<file path="config.mk">
export PLATFORM = ihp-sg13g2
export DESIGN_NAME = spi_slave_shifter
export DESIGN_NICKNAME = d
export VERILOG_FILES = /design/src/rtl/spi_slave_shifter.sv
export SDC_FILE = /design/constraint.sdc
export NUM_CORES = 1
export LEC_CHECK = 0
export BUFFER_PORTS_ARGS = -buffer_cell sg13g2_buf_2
export CAP_MARGIN = 30
export CORE_MARGIN = 24
export CORE_UTILIZATION = 25
export CTS_CLUSTER_SIZE = 8
export DETAILED_ROUTE_END_ITERATION = 8
export GPL_ROUTABILITY_DRIVEN = 0
export SETUP_SLACK_MARGIN = 0.15
export SKIP_LAST_GASP = 1
export SYNTH_ARGS = -nofsm -noshare
export SYNTH_HDL_FRONTEND = slang
export SYNTH_SLANG_ARGS = --single-unit
</file>
<file path="constraint.sdc">
create_clock -name PCLK -period 1.46 [get_ports PCLK]
set_input_delay 0.438 -clock PCLK [delete_from_list [all_inputs] [get_ports PCLK]]
set_output_delay 0.438 -clock PCLK [all_outputs]
set_load 0.1 [all_outputs]
</file>
<file path="src/rtl/spi_slave_shifter.sv">
// ----------------------------------------------------------------------------
// spi_slave_shifter
//
// SPI slave for the far end of the APB SPI master link. The SPI pins are
// oversampled in the PCLK domain: each pin passes through a synchroniser, and
// sclk edges are found by comparing the synchronised sclk with a delayed copy.
// Full-duplex DATA_WIDTH-bit frames are shifted in both directions. The local
// side sees a one-entry TX buffer and an RX holding register.
//
// Parameters:
//   DATA_WIDTH   frame length in bits (>= 2)
//   SYNC_STAGES  flops in each pin synchroniser (>= 2)
//
// Ports:
//   PCLK, PRESET        clock, synchronous active-high reset
//   spi_en              slave enable (low behaves as ss deasserted)
//   cpol, cpha          SPI mode (change only while idle)
//   lsbfe               LSB-first select (only with SPI_SLAVE_LSBFE_EN)
//   sclk_in, ss_n_in,
//   mosi_in             asynchronous SPI pins
//   miso, miso_oe       registered serial output and its enable
//   tx_data, tx_valid,
//   tx_ready            one-entry TX buffer write port
//   tx_underrun         pulse: frame loaded while the buffer was empty
//   rx_data, rx_valid,
//   rx_ack              last received frame, unread flag, and its clear
//   rx_overrun          pulse: frame completed while rx_valid was set
//   busy                frame in progress (bit counter non-zero)
//
// Build option:
//   SPI_SLAVE_LSBFE_EN  adds the lsbfe input for LSB-first transfers.
// ----------------------------------------------------------------------------
module spi_slave_shifter #(
    parameter int DATA_WIDTH  = 8,
    parameter int SYNC_STAGES = 2
) (
    input  logic                  PCLK,
    input  logic                  PRESET,
    input  logic                  spi_en,
    input  logic                  cpol,
    input  logic                  cpha,
`ifdef SPI_SLAVE_LSBFE_EN
    input  logic                  lsbfe,
`endif
    input  logic                  sclk_in,
    input  logic                  ss_n_in,
    input  logic                  mosi_in,
    output logic                  miso,
    output logic                  miso_oe,
    input  logic [DATA_WIDTH-1:0] tx_data,
    input  logic                  tx_valid,
    output logic                  tx_ready,
    output logic                  tx_underrun,
    output logic [DATA_WIDTH-1:0] rx_data,
    output logic                  rx_valid,
    input  logic                  rx_ack,
    output logic                  rx_overrun,
    output logic                  busy
);

    localparam int CNT_W = $clog2(DATA_WIDTH);
    localparam logic [CNT_W-1:0] LAST_BIT = CNT_W'(DATA_WIDTH - 1);

    typedef enum logic {
        IDLE,
        ACTIVE
    } state_t;

    // ------------------------------------------------------------------
    // Bit order select
    // ------------------------------------------------------------------
    logic lsb_first;
`ifdef SPI_SLAVE_LSBFE_EN
    assign lsb_first = lsbfe;
`else
    assign lsb_first = 1'b0;
`endif

    // ------------------------------------------------------------------
    // Pin synchronisers. mosi has the same depth as sclk so the data bit
    // seen in the edge-detect cycle is the one the master presented at
    // that pin edge.
    // ------------------------------------------------------------------
    logic [SYNC_STAGES-1:0] sclk_sync_q;
    logic [SYNC_STAGES-1:0] ss_sync_q;
    logic [SYNC_STAGES-1:0] mosi_sync_q;
    logic                   sclk_prev_q;

    always_ff @(posedge PCLK) begin
        // NOTE: registers use non-blocking assignments so every flop samples
        // the pre-edge value of its source, independent of statement order.
        if (PRESET) begin
            sclk_sync_q <= {SYNC_STAGES{cpol}};
            ss_sync_q   <= '1;
            mosi_sync_q <= '0;
            sclk_prev_q <= cpol;
        end else begin
            sclk_sync_q <= {sclk_sync_q[SYNC_STAGES-2:0], sclk_in};
            ss_sync_q   <= {ss_sync_q[SYNC_STAGES-2:0], ss_n_in};
            mosi_sync_q <= {mosi_sync_q[SYNC_STAGES-2:0], mosi_in};
            sclk_prev_q <= sclk_sync_q[SYNC_STAGES-1];
        end
    end

    logic sclk_s, ss_n_s, mosi_s;
    assign sclk_s = sclk_sync_q[SYNC_STAGES-1];
    assign ss_n_s = ss_sync_q[SYNC_STAGES-1];
    assign mosi_s = mosi_sync_q[SYNC_STAGES-1];

    // ------------------------------------------------------------------
    // Edge classification. Leading edge leaves the idle level.
    // ------------------------------------------------------------------
    logic rise, fall, leading, trailing, sample_edge, shift_edge;
    assign rise        = sclk_s & ~sclk_prev_q;
    assign fall        = ~sclk_s & sclk_prev_q;
    assign leading     = cpol ? fall : rise;
    assign trailing    = cpol ? rise : fall;
    assign sample_edge = cpha ? trailing : leading;
    assign shift_edge  = cpha ? leading : trailing;

    // ------------------------------------------------------------------
    // State
    // ------------------------------------------------------------------
    state_t                  state_q, state_d;
    logic [CNT_W-1:0]        bit_cnt_q, bit_cnt_d;
    logic [DATA_WIDTH-1:0]   tx_shift_q, tx_shift_d;
    logic [DATA_WIDTH-1:0]   rx_shift_q, rx_shift_d;
    logic [DATA_WIDTH-1:0]   tx_buf_q, tx_buf_d;
    logic                    tx_full_q, tx_full_d;
    logic                    complete_q, complete_d;
    logic                    underrun_q, underrun_d;
    logic [DATA_WIDTH-1:0]   rx_data_q, rx_data_d;
    logic                    rx_valid_q, rx_valid_d;
    logic                    overrun_q, overrun_d;
    logic                    miso_q, miso_d;

    logic active_ok, load, accept;
    assign active_ok = spi_en & ~ss_n_s;
    assign accept    = tx_valid & ~tx_full_q;

    always_comb begin
        // NOTE: every combinational output gets a default first, so no path
        // through the block leaves a variable unassigned (no latches).
        state_d    = state_q;
        bit_cnt_d  = bit_cnt_q;
        tx_shift_d = tx_shift_q;
        rx_shift_d = rx_shift_q;
        tx_buf_d   = tx_buf_q;
        tx_full_d  = tx_full_q;
        complete_d = 1'b0;
        underrun_d = 1'b0;
        rx_data_d  = rx_data_q;
        rx_valid_d = rx_valid_q;
        overrun_d  = 1'b0;
        load       = 1'b0;

        unique case (state_q)
            IDLE: begin
                // Nothing survives idle: miso shows a clean 0 between
                // transfers and any partial frame is discarded.
                tx_shift_d = '0;
                rx_shift_d = '0;
                bit_cnt_d  = '0;
                if (active_ok) begin
                    state_d = ACTIVE;
                    // With cpha=0 the first bit must be on miso before the
                    // first (sampling) edge, so load on select.
                    load    = ~cpha;
                end
            end
            ACTIVE: begin
                if (!active_ok) begin
                    state_d    = IDLE;
                    bit_cnt_d  = '0;
                    rx_shift_d = '0;
                    tx_shift_d = '0;
                end else begin
                    if (shift_edge) begin
                        if (bit_cnt_q == '0) begin
                            load = 1'b1;
                        end else if (lsb_first) begin
                            tx_shift_d = {1'b1, tx_shift_q[DATA_WIDTH-1:1]};
                        end else begin
                            tx_shift_d = {tx_shift_q[DATA_WIDTH-2:0], 1'b1};
                        end
                    end
                    if (sample_edge) begin
                        rx_shift_d = lsb_first ? {mosi_s, rx_shift_q[DATA_WIDTH-1:1]}
                                               : {rx_shift_q[DATA_WIDTH-2:0], mosi_s};
                        if (bit_cnt_q == LAST_BIT) begin
                            bit_cnt_d  = '0;
                            complete_d = 1'b1;
                        end else begin
                            bit_cnt_d = bit_cnt_q + 1'b1;
                        end
                    end
                end
            end
            default: state_d = IDLE;
        endcase

        // Load takes the buffer as it was before this edge; an empty buffer
        // sends all-ones (idle-high line) and flags an underrun.
        if (load) begin
            tx_shift_d = tx_full_q ? tx_buf_q : '1;
            underrun_d = ~tx_full_q;
        end

        // Accept is only possible while empty, so a same-cycle load has
        // already seen the empty buffer and the new word stays stored.
        if (accept) begin
            tx_buf_d  = tx_data;
            tx_full_d = 1'b1;
        end else if (load) begin
            tx_full_d = 1'b0;
        end

        // Completion has priority over rx_ack.
        if (complete_q) begin
            rx_data_d  = rx_shift_q;
            rx_valid_d = 1'b1;
            overrun_d  = rx_valid_q & ~rx_ack;
        end else if (rx_ack) begin
            rx_valid_d = 1'b0;
        end

        miso_d = lsb_first ? tx_shift_q[0] : tx_shift_q[DATA_WIDTH-1];
    end

    always_ff @(posedge PCLK) begin
        if (PRESET) begin
            state_q    <= IDLE;
            bit_cnt_q  <= '0;
            tx_shift_q <= '0;
            rx_shift_q <= '0;
            tx_buf_q   <= '0;
            tx_full_q  <= 1'b0;
            complete_q <= 1'b0;
            underrun_q <= 1'b0;
            rx_data_q  <= '0;
            rx_valid_q <= 1'b0;
            overrun_q  <= 1'b0;
            miso_q     <= 1'b0;
        end else begin
            state_q    <= state_d;
            bit_cnt_q  <= bit_cnt_d;
            tx_shift_q <= tx_shift_d;
            rx_shift_q <= rx_shift_d;
            tx_buf_q   <= tx_buf_d;
            tx_full_q  <= tx_full_d;
            complete_q <= complete_d;
            underrun_q <= underrun_d;
            rx_data_q  <= rx_data_d;
            rx_valid_q <= rx_valid_d;
            overrun_q  <= overrun_d;
            miso_q     <= miso_d;
        end
    end

    assign miso        = miso_q;
    assign miso_oe     = (state_q == ACTIVE);
    assign tx_ready    = ~tx_full_q;
    assign tx_underrun = underrun_q;
    assign rx_data     = rx_data_q;
    assign rx_valid    = rx_valid_q;
    assign rx_overrun  = overrun_q;
    assign busy        = (bit_cnt_q != '0);

endmodule

</file>
==> results of run 1 <==
==> power groups by stage <==
stage	combinational, W	clock [W]	sequential [W]
6_report	0.000138	0.000540	0.00184
5_1_grt	0.000154	0.000623	0.00184
4_1_cts	0.000136	0.000567	0.00184
3_5_place_dp	0.000136	0	0.00187
3_3_place_gp	0.000133	0	0.00187
2_1_floorplan	0.0000950	0	0.00187
==> cells in the mapped netlist <==
| cell type | number | area share |
|---|---|---|
| sg13g2_a21oi_1 | 18 | 0.041 |
| sg13g2_a21oi_2 | 7 | 0.025 |
| sg13g2_a22oi_1 | 7 | 0.019 |
| sg13g2_and2_1 | 3 | 0.0068 |
| sg13g2_buf_1 | 5 | 0.0090 |
| sg13g2_buf_2 | 1 | 0.0023 |
| sg13g2_buf_4 | 5 | 0.018 |
| sg13g2_dfrbpq_1 | 49 | 0.60 |
| sg13g2_inv_1 | 8 | 0.011 |
| sg13g2_mux2_1 | 10 | 0.045 |
| sg13g2_nand2_1 | 37 | 0.067 |
| sg13g2_nand2_2 | 1 | 0.0027 |
| sg13g2_nand2b_1 | 3 | 0.0068 |
| sg13g2_nand3_1 | 1 | 0.0023 |
| sg13g2_nand3b_1 | 3 | 0.0095 |
| sg13g2_nand4_1 | 1 | 0.0027 |
| sg13g2_nor2_1 | 12 | 0.022 |
| sg13g2_nor2b_1 | 15 | 0.034 |
| sg13g2_nor3_1 | 3 | 0.0068 |
| sg13g2_o21ai_1 | 15 | 0.034 |
| sg13g2_or2_1 | 10 | 0.023 |
| sg13g2_tiehi | 1 | 0.0018 |
| sg13g2_xnor2_1 | 3 | 0.011 |
| sg13g2_xor2_1 | 1 | 0.0036 |
==> routing by layer <==
metal,track usage,wire length (um),vias up
Metal1,-,-,925
Metal2,0.08140,3896,659
Metal3,0.05139,2983,13
Metal4,0.0007242,110,0
Metal5,0,0,-
==> critical path, stage by stage, from the launching register on <==
cell and delay [ps]:
sg13g2_dfrbpq_1 210, sg13g2_nor3_2 130, sg13g2_inv_1 50, sg13g2_buf_4 140
==> per-stage QoR <==
stage | area, um^2 | hold WS, ps | instances | util
4_1_cts | 4919 | 267.8 | 327 | 0.3209
3_5_place_dp | 4745 | 253.3 | 311 | 0.3095
6_report | 4933 | 263.8 | 327 | 0.3219
2_1_floorplan | 4367 | 246.4 | 267 | -
3_3_place_gp | 4745 | 251.3 | 311 | 0.3095
5_1_grt | 4933 | 288.3 | 327 | 0.3219
==> final cells by class <==
type                    instances  area share
clock buffers                   9     0.02648
inverters                       8    0.008827
repair buffers                 55      0.1030
multi-input cells             150      0.2953
clock inverters                 7    0.007723
flip-flops and latches         49      0.4866
tie cells                      49     0.07209
==> worst paths after layout <==
kind | from | to | slack, ps | depth (start not counted)
worst max-delay path | bit_cnt_q[1] | busy | 260 | 3
worst min-delay path | mosi_sync_q[0] | mosi_sync_q[1] | 260 | 1
worst max register to register | bit_cnt_q[1] | tx_shift_q[5] | 370 | 6
worst min register to register | mosi_sync_q[0] | mosi_sync_q[1] | 260 | 1
==> cells by family (layout without fill, tap and decap cells) <==
| group | after synthesis | in the layout | share of synthesized area |
|---|---|---|---|
| other cells | 1 | 49 | 0.001806 |
| xor+xnor | 4 | 4 | 0.01445 |
| buf+inv | 19 | 79 | 0.04018 |
| simple gates | 89 | 89 | 0.1824 |
| mux | 10 | 10 | 0.04515 |
| flops | 49 | 49 | 0.5973 |
| compound gates | 47 | 47 | 0.1187 |
==> placed cells by master, fill, tap and decap left out, drive strengths merged <==
cell	n
buf	64
dfrbpq	49
tiehi	49
nand2	38
a21oi	25
inv	15
o21ai	15
nor2b	15
nor2	12
mux2	10
or2	10
a22oi	7
nand2b	3
xnor2	3
nand3b	3
and2	3
nor3	3
nand3	1
nand4	1
xor2	1
==> repair_timing <==
action                                  4_1_cts  5_1_grt
gates resized for setup                       1        3
setup buffers                                 0        0
endpoints found under the setup margin        1        3
==> state kept, by name (all words and copies together), names as in the netlist <==
signal / cells
rx_data: 8
ss_sync_q: 2
miso_oe: 1
sclk_sync_q: 2
mosi_sync_q: 2
miso: 1
rx_valid: 1
tx_shift_q: 8
rx_shift_q: 8
tx_full_q: 1
tx_buf_q: 8
complete_q: 1
sclk_prev_q: 1
tx_underrun: 1
bit_cnt_q: 3
rx_overrun: 1
==> results.md, run 1 <==
- Fraction of layout instances using a drive strength above 1: 0.1682
- Initial cell density of the core: 0.2622
- Combined global-route utilization of all metal layers: 0.03255
- Internal Pwr Total: 0.002135 W
- Count of cell types in the netlist: 24
- Clock slew at the register clock pins of the worst setup and hold paths: 50 ps
- Count of nets after finishing: 340
- Min Tclk post-route: 1203 ps
- Layout area overhead: 22.75%
- Fraction of power consumed by combinational cells: 0.055
- Number of max-slew violations in the final report: 0
- Die area: 30550 um^2
- Total number of H-tree levels: 3
- Sequential cell area: 2400 um^2
- Vias/cell: 4.884
- Kind of launch point of the worst setup path: flip-flop
- Via count of the first global-routing pass: 1740
- Worst clock skew: 3.869 ps
- Number of antenna violations at the first check in global routing: 0
- Drt drc: 0
- Worst hold-check path type: flip-flop to flip-flop
- Transition time of the tightest slew-check pin: 311.5 ps
- Chip width: 174.8 um
- Run status: complete, no violations
- Worst relative slew slack: 0.8758
- TritonCTS buffer count: 9
- Setup TNS: 0 ps
- Post-route worst setup slack: 257.0 ps
- DR vias: 1597
- VDD IR-drop max: 5399 uV
- Count of inserted tapcells: 0
- Worst slack after detailed placement: -15.97 ps
- Syn_area_per_cell: 18.35 um^2
- Post-synthesis cell area: 4019 um^2
- Clock root cell: sg13g2_buf_4
- Fraction of power consumed by sequential logic: 0.731
- Initial detailed-routing violation count: 35
- Clock latency on the worst-skew pair: 230 ps
- Number of detailed-route iterations in the first pass: 4
- Cell Pwr Density: 511.3 nW/um^2
- Wire length of the first global-routing pass: 11120 um
- Max Fclk: 0.8313 GHz
- Count of final hold-check violations: 0
- Post-synthesis register bit count: 49
- Post-DR wirelength/cell: 21.38 um
- Clock network power share: 0.214
- Count of inserted antenna diode cells: 0
- Critical setup path kind: flip-flop to primary output
- Floorplan core area: 15330 um^2
- RSZ-0062 raised after global routing: false
- Switching power: 0.0003861 W
- I/O Pins: 33
- Period Utilization, post-route: 0.8240
- CTS tree: built
- Worst Setup End Kind: primary output
- Pin count of the biggest net entering global routing: 9
- Placement Rows: 32
- Maximum clock path buffer count: 2
- Antenna-violating nets left: 0
- Total clock sinks: 49
- Number of buffers inserted for hold repair after clock tree synthesis: 0
- Input/output buffers: 32
- Sequential area share after synthesis: 0.5973
- Post-Route WL: 6990 um
- Final count of negative-setup-slack endpoints: 0
- Pins over their fanout limit: 0
- Number of violations of the max-capacitance limit: 0
- Global route overflow: 0
- Leak: 661.7 nW
- Data arrival at the endpoint of the critical path: 760 ps
- Synthesized instance count: 219
- Count of warnings emitted by yosys: 1
- Proportion of total power due to net switching: 0.1531
- Top fanout value on the critical path: 3
- Required time of the worst setup path: 1020 ps
- Footprint of the multi-input gates: 1457 um^2
- Total half-perimeter wirelength after legalization and detailed placement: 5645 um
- Vertical extent of the die: 174.8 um
- Filler cell count: 1042
- Total power: 0.002522 W
Note: power is estimated with default switching activity, not from simulation.
==> inputs of run 2 (changes only) <==
clock period = 1.2 ns   (was 1.46 ns; I/O delays follow)
==> run 2 against run 1 <==
Count of clock-buffer cells in the layout unchanged; register-to-register slack worse by 220 ps; global-route usage up 0.080 points; non-clock buffer count up 8; critical endpoint unchanged; largest cell class unchanged; largest power group unchanged.
==> results.md, run 2 (same netlist as run 1, synthesis figures left out) <==
- Worst hold-check path type: flip-flop to flip-flop
- Data arrival at the endpoint of the critical path: 760 ps (about the same)
- Number of detailed-route iterations in the first pass: 4 (unchanged)
- Die area: 30550 um^2 (unchanged)
- Cell Pwr Density: 595.2 nW/um^2 (+16%)
- Crit path buffers/inverters: 3 (+1)
- Post-route worst setup slack: 81.36 ps (-175.6 ps)
- Reg-to-reg slack, setup: 150 ps (-220 ps)
- Endpoint of the most critical register-to-register path: tx_shift_q[6]
- Leading cell type in the layout, fill and taps excluded: sg13g2_tiehi
- Count of inserted antenna diode cells: 0 (unchanged)
- Filler cell count: 1012 (-2.9%)
- Clock root cell: sg13g2_buf_4
- Antenna-violating nets left: 0 (unchanged)
- Worst r2r path cells: 7 (+1)
- Count of inserted tapcells: 0 (unchanged)
- RSZ-0062 raised after global routing: true
- DR vias: 1660 (+3.9%)
- Drt drc: 0 (unchanged)
- Floorplan core area: 15330 um^2 (unchanged)
- Pin count of the biggest net entering global routing: 9 (unchanged)
- Wire length of the first global-routing pass: 11380 um (+2.3%)
- FF-to-FF Start: bit_cnt_q[2]
- Maximum clock path buffer count: 2 (unchanged)
- Vertical extent of the die: 174.8 um (unchanged)
- Combined global-route utilization of all metal layers: 0.03335 (+0.0007963)
- Period Utilization, post-route: 0.9322
- Hold wc startpoint: mosi_sync_q[0]
- Kind of launch point of the worst setup path: flip-flop
- Number of violations of the max-capacitance limit: 0 (unchanged)
- Number of max-slew violations in the final report: 0 (unchanged)
- Worst slack after detailed placement: -123.8 ps (-107.8 ps)
- Clock slew at the register clock pins of the worst setup and hold paths: 50 ps (about the same)
- Global route overflow: 0 (unchanged)
- Cell class contributing the biggest share of worst-path delay: buffers and inverters
- Top fanout value on the critical path: 2 (-1)
- Worst Setup End Kind: primary output
- Worst clock skew: 11.06 ps (+7.187 ps)
- Max Fclk: 0.8939 GHz
- Initial detailed-routing violation count: 73 (+110%)
- Delay of the slowest cell on the worst path: 190 ps (-20 ps)
- Initial cell density of the core: 0.2622 (unchanged)
- Pins over their fanout limit: 0 (unchanged)
- Worst hold path stage count: 1 (unchanged)
- Run status: complete, no violations
- Worst path slowest cell: sg13g2_dfrbpq_2
- I/O Pins: 33 (unchanged)
- Transition time of the tightest slew-check pin: 218.5 ps (-92.94 ps)
- Layout area overhead: 29.44%
- Post-DR wirelength/cell: 21.04 um (-1.6%)
- Vias/cell: 4.955 (+1.5%)
- Sink of the worst hold path: mosi_sync_q[1]
- Count of nets after finishing: 348 (+2.4%)
- Final cell utilization of the core: 0.3394 (+0.01752)
- CTS tree: built
- Fraction of layout instances using a drive strength above 1: 0.2000 (+0.03180)
- Total half-perimeter wirelength after legalization and detailed placement: 5424 um (-3.9%)
- Worst relative slew slack: 0.9128 (+0.03707)
- Leading cell types in the layout, fill and taps excluded: sg13g2_tiehi (49), sg13g2_dfrbpq_1 (44), sg13g2_nand2_1 (37)
- Clock latency on the worst-skew pair: 240 ps (about the same)
- Placement Rows: 32 (unchanged)
- TritonCTS buffer count: 9 (unchanged)
- Leak: 654.0 nW (-1.2%)
- Post-Route WL: 7047 um (+0.82%)
- Input/output buffers: 32 (unchanged)
- Final count of negative-setup-slack endpoints: 0 (unchanged)
- Min Tclk post-route: 1119 ps
- Required time of the worst setup path: 840 ps (-180 ps)
- Total number of H-tree levels: 3 (unchanged)
- Total clock sinks: 49 (unchanged)
- Number of antenna violations at the first check in global routing: 0 (unchanged)
- Chip width: 174.8 um (unchanged)
- Via count of the first global-routing pass: 1807 (+3.9%)
- Count of final hold-check violations: 0 (unchanged)
- Critical setup path kind: flip-flop to primary output
- Crit-path cells: nor3_2, buf_2, inv_4, buf_16
- VDD IR-drop max: 27470 uV (+410%)
-- run 2: cell count changes in the layout (fill, tap and decap cells not counted), sizes merged --
cell and delta:
buf +8
-- run 2: worst max path at each step --
stage,from,end,cells past startpoint
6_report,bit_cnt_q[2],busy,4
5_1_grt,bit_cnt_q[0],busy,4
4_1_cts,bit_cnt_q[0],busy,4
3_5_place_dp,cpha,tx_shift_q[6],7
3_3_place_gp,cpha,tx_shift_q[7],7
2_1_floorplan,cpha,tx_shift_q[7],7
-- run 2: metal layers --
layer | GRT usage | wire [um] | up-vias
Metal5 | 0 | 0 | -
Metal4 | 0 | 94 | 0
Metal3 | 0.05229 | 2964 | 22
Metal2 | 0.08459 | 3988 | 698
Metal1 | - | - | 940
-- run 2: timing repair --
item | 4_1_cts | 5_1_grt
setup endpoints to repair | 11 | 31
cloned | 0 | 0
hold buffers | 0 | 0
resized for setup | 13 | 17
setup buffers | 3 | 2
pin swaps | 1 | 6
-- run 2: layout make-up --
class | count | area (um^2) | area share
clock inverter | 7 | 38.10 | 0.007325
sequential | 49 | 2410 | 0.4632
multi-input combinational | 150 | 1462 | 0.2811
timing repair buffer | 63 | 754.8 | 0.1451
inverter | 8 | 50.80 | 0.009766
clock buffer | 9 | 130.6 | 0.02511
tie | 49 | 355.6 | 0.06836
-- run 2: through the flow --
stage	area (um^2)	TNS [ps]	power, W	instances	hold WS, ps
finish	5202	0	0.003096	335	263.3
global route	5202	-1.947	0.003213	335	240.7
CTS	5068	0	0.003117	333	257.8
detailed placement	4797	-1518	0.002447	314	251.4
global placement	4797	-1476	0.002445	314	249.3
floorplan	4389	0	0.002397	267	246.4
-- run 2: worst register-to-register path, stage delays in order, from the launching register on --
cell,delay [ps]
sg13g2_dfrbpq_2,190
sg13g2_nor3_2,100
sg13g2_buf_1,90
sg13g2_nand4_1,90
sg13g2_o21ai_1,140
sg13g2_buf_4,160
sg13g2_o21ai_1,80
sg13g2_a21oi_2,90
-- run 2: where the power goes --
part           switching [W]  internal, W
Sequential         0.0000126      0.00223
Clock               0.000367     0.000294
Combinational      0.0000985    0.0000909
Total               0.000478      0.00262
==> inputs of run 3 (changes only) <==
PLACE_DENSITY = 0.52   (was not set)
==> run 3 against run 2 <==
Power grew 0.38%; core utilization shrank 0.12 points; non-clock buffer count grew 2; setup slack lost 18 ps; die area is the same; fmax shrank 1.6%; sequential share of layout area grew 0.13 points.
==> results.md, run 3 (same netlist as run 1, synthesis figures left out) <==
- Run status: complete, no violations
- Post-DR wirelength/cell: 20.70 um (-1.6%)
- Initial detailed-routing violation count: 64 (-12%)
- Clock slew at the register clock pins of the worst setup and hold paths: 50 ps (about the same)
- Top fanout value on the critical path: 2 (unchanged)
- Vertical extent of the die: 174.8 um (unchanged)
- Fraction of layout instances using a drive strength above 1: 0.2077 (+0.007715)
- Floorplan core area: 15330 um^2 (unchanged)
- Number of violations of the max-capacitance limit: 0 (unchanged)
- Number of detailed-route iterations in the first pass: 4 (unchanged)
- Worst path slowest cell: sg13g2_dfrbpq_2
- Number of buffers inserted for hold repair after clock tree synthesis: 0 (unchanged)
- Via count of the first global-routing pass: 1785 (-1.2%)
- Period Utilization, post-route: 0.9472 (+0.01497)
- VDD IR-drop max: 15330 uV (-44%)
- Count of inserted antenna diode cells: 0 (unchanged)
- Clock latency on the worst-skew pair: 230 ps (about the same)
- Wire length of the first global-routing pass: 11230 um (-1.3%)
- Drt drc: 0 (unchanged)
- Number of max-slew violations in the final report: 0 (unchanged)
- Total half-perimeter wirelength after legalization and detailed placement: 5394 um (-0.55%)
- Total number of H-tree levels: 3 (unchanged)
- Placement Rows: 32 (unchanged)
- Max Fclk: 0.8798 GHz (-1.6%)
- Number of antenna violations at the first check in global routing: 0 (unchanged)
- TritonCTS buffer count: 9 (unchanged)
- Count of inserted tapcells: 0 (unchanged)
- Pins over their fanout limit: 0 (unchanged)
- Worst hold-check path type: flip-flop to flip-flop
- Total clock sinks: 49 (unchanged)
- Crit-path cells: nor3_2, buf_2, inv_4, buf_16
- Leak: 647.7 nW (-0.95%)
- Count of final hold-check violations: 0 (unchanged)
- Initial cell density of the core: 0.2622 (unchanged)
- DR vias: 1619 (-2.5%)
- RSZ-0062 raised after global routing: true
- Cell Pwr Density: 599.6 nW/um^2 (+0.73%)
- Worst slack after detailed placement: -127.8 ps (-4.031 ps)
- Post-Route WL: 6976 um (-1.0%)
- Input/output buffers: 32 (unchanged)
- Clock root cell: sg13g2_buf_4
- Die area: 30550 um^2 (unchanged)
- Critical setup path kind: flip-flop to primary output
- Combined global-route utilization of all metal layers: 0.03290 (-0.0004459)
- Pin count of the biggest net entering global routing: 9 (unchanged)
- Kind of launch point of the worst setup path: flip-flop
- Worst relative slew slack: 0.9126 (about the same)
- Delay of the slowest cell on the worst path: 190 ps (about the same)
- Total power: 0.003108 W (+0.38%)
- Vias/cell: 4.804 (-3.0%)
- Worst Setup End Kind: primary output
- Final count of negative-setup-slack endpoints: 0 (unchanged)
- Data arrival at the endpoint of the critical path: 780 ps (+20 ps)
- Count of nets after finishing: 350 (+0.57%)
- Leading cell types in the layout, fill and taps excluded: sg13g2_tiehi (49), sg13g2_dfrbpq_1 (45), sg13g2_nand2_1 (37)
- Transition time of the tightest slew-check pin: 219.2 ps (+0.6135 ps)
- Global route overflow: 0 (unchanged)
- Antenna-violating nets left: 0 (unchanged)
- Min Tclk post-route: 1137 ps (+17.97 ps)
- I/O Pins: 33 (unchanged)
- Chip width: 174.8 um (unchanged)
- Layout area overhead: 28.98%
- CTS tree: built
- Maximum clock path buffer count: 2 (unchanged)
- Post-route worst setup slack: 63.39 ps (-17.97 ps)
- Worst clock skew: 4.788 ps (-6.267 ps)
- Leading cell type in the layout, fill and taps excluded: sg13g2_tiehi
- Filler cell count: 1046 (+3.4%)
- Required time of the worst setup path: 840 ps (about the same)
[run 3: critical path: cells and delay by family, from the launching register on]
family                 cells  cell delay (ps)
AND/OR/NAND/NOR            1              110
flip-flops                 1              190
buffers and inverters      3              230
[run 3: path summary, 6_finish.rpt]
kind	from	to	cells after the start	slack, ps
min reg2reg	mosi_sync_q[0]	mosi_sync_q[1]	1	260
max	bit_cnt_q[1]	busy	4	60
min	mosi_sync_q[0]	mosi_sync_q[1]	1	260
max reg2reg	bit_cnt_q[1]	tx_shift_q[5]	7	130
[run 3: repair_timing]
| action | CTS | global route |
|---|---|---|
| setup buffers | 5 | 0 |
| endpoints found under the setup margin | 19 | 24 |
| endpoints found under the hold margin | 0 | 0 |
| gates resized for setup | 18 | 7 |
| pin swaps | 5 | 0 |
[run 3: power by group]
group | internal (W) | total (W) | switching [W]
clock | 0.000294 | 0.000671 | 0.000376
sequential | 0.00223 | 0.00224 | 0.0000124
combinational | 0.0000947 | 0.000193 | 0.0000983
[run 3: cell type report]
type                            count  area, um^2  share of cell area
Clock buffer                        9       130.6             0.02520
Clock inverter                      7       38.10            0.007350
Inverter                            8       50.80            0.009800
Multi-Input combinational cell    150        1470              0.2835
Sequential cell                    49        2408              0.4645
Tie cell                           49       355.6             0.06860
Timing Repair Buffer               65       731.2              0.1411
[run 3: metal layers]
metal,share of wire,global-route usage,wire length (um),vias to the layer above
Metal1,-,-,-,949
Metal2,0.58,0.08343,4039,656
Metal3,0.41,0.05162,2889,14
Metal4,0.0067,0,47,0
Metal5,0,0,0,-
[run 3: stage by stage]
step	cells	utilization	setup TNS (ps)	hold WS, ps	cell area, um^2
2_1_floorplan	267	-	0	246.4	4389
3_3_place_gp	316	0.3136	-1884	249.0	4806
3_5_place_dp	316	0.3136	-2018	248.9	4806
4_1_cts	337	0.3358	0	262.7	5147
5_1_grt	337	0.3382	-44.48	255.6	5184
6_report	337	0.3382	0	262.0	5184
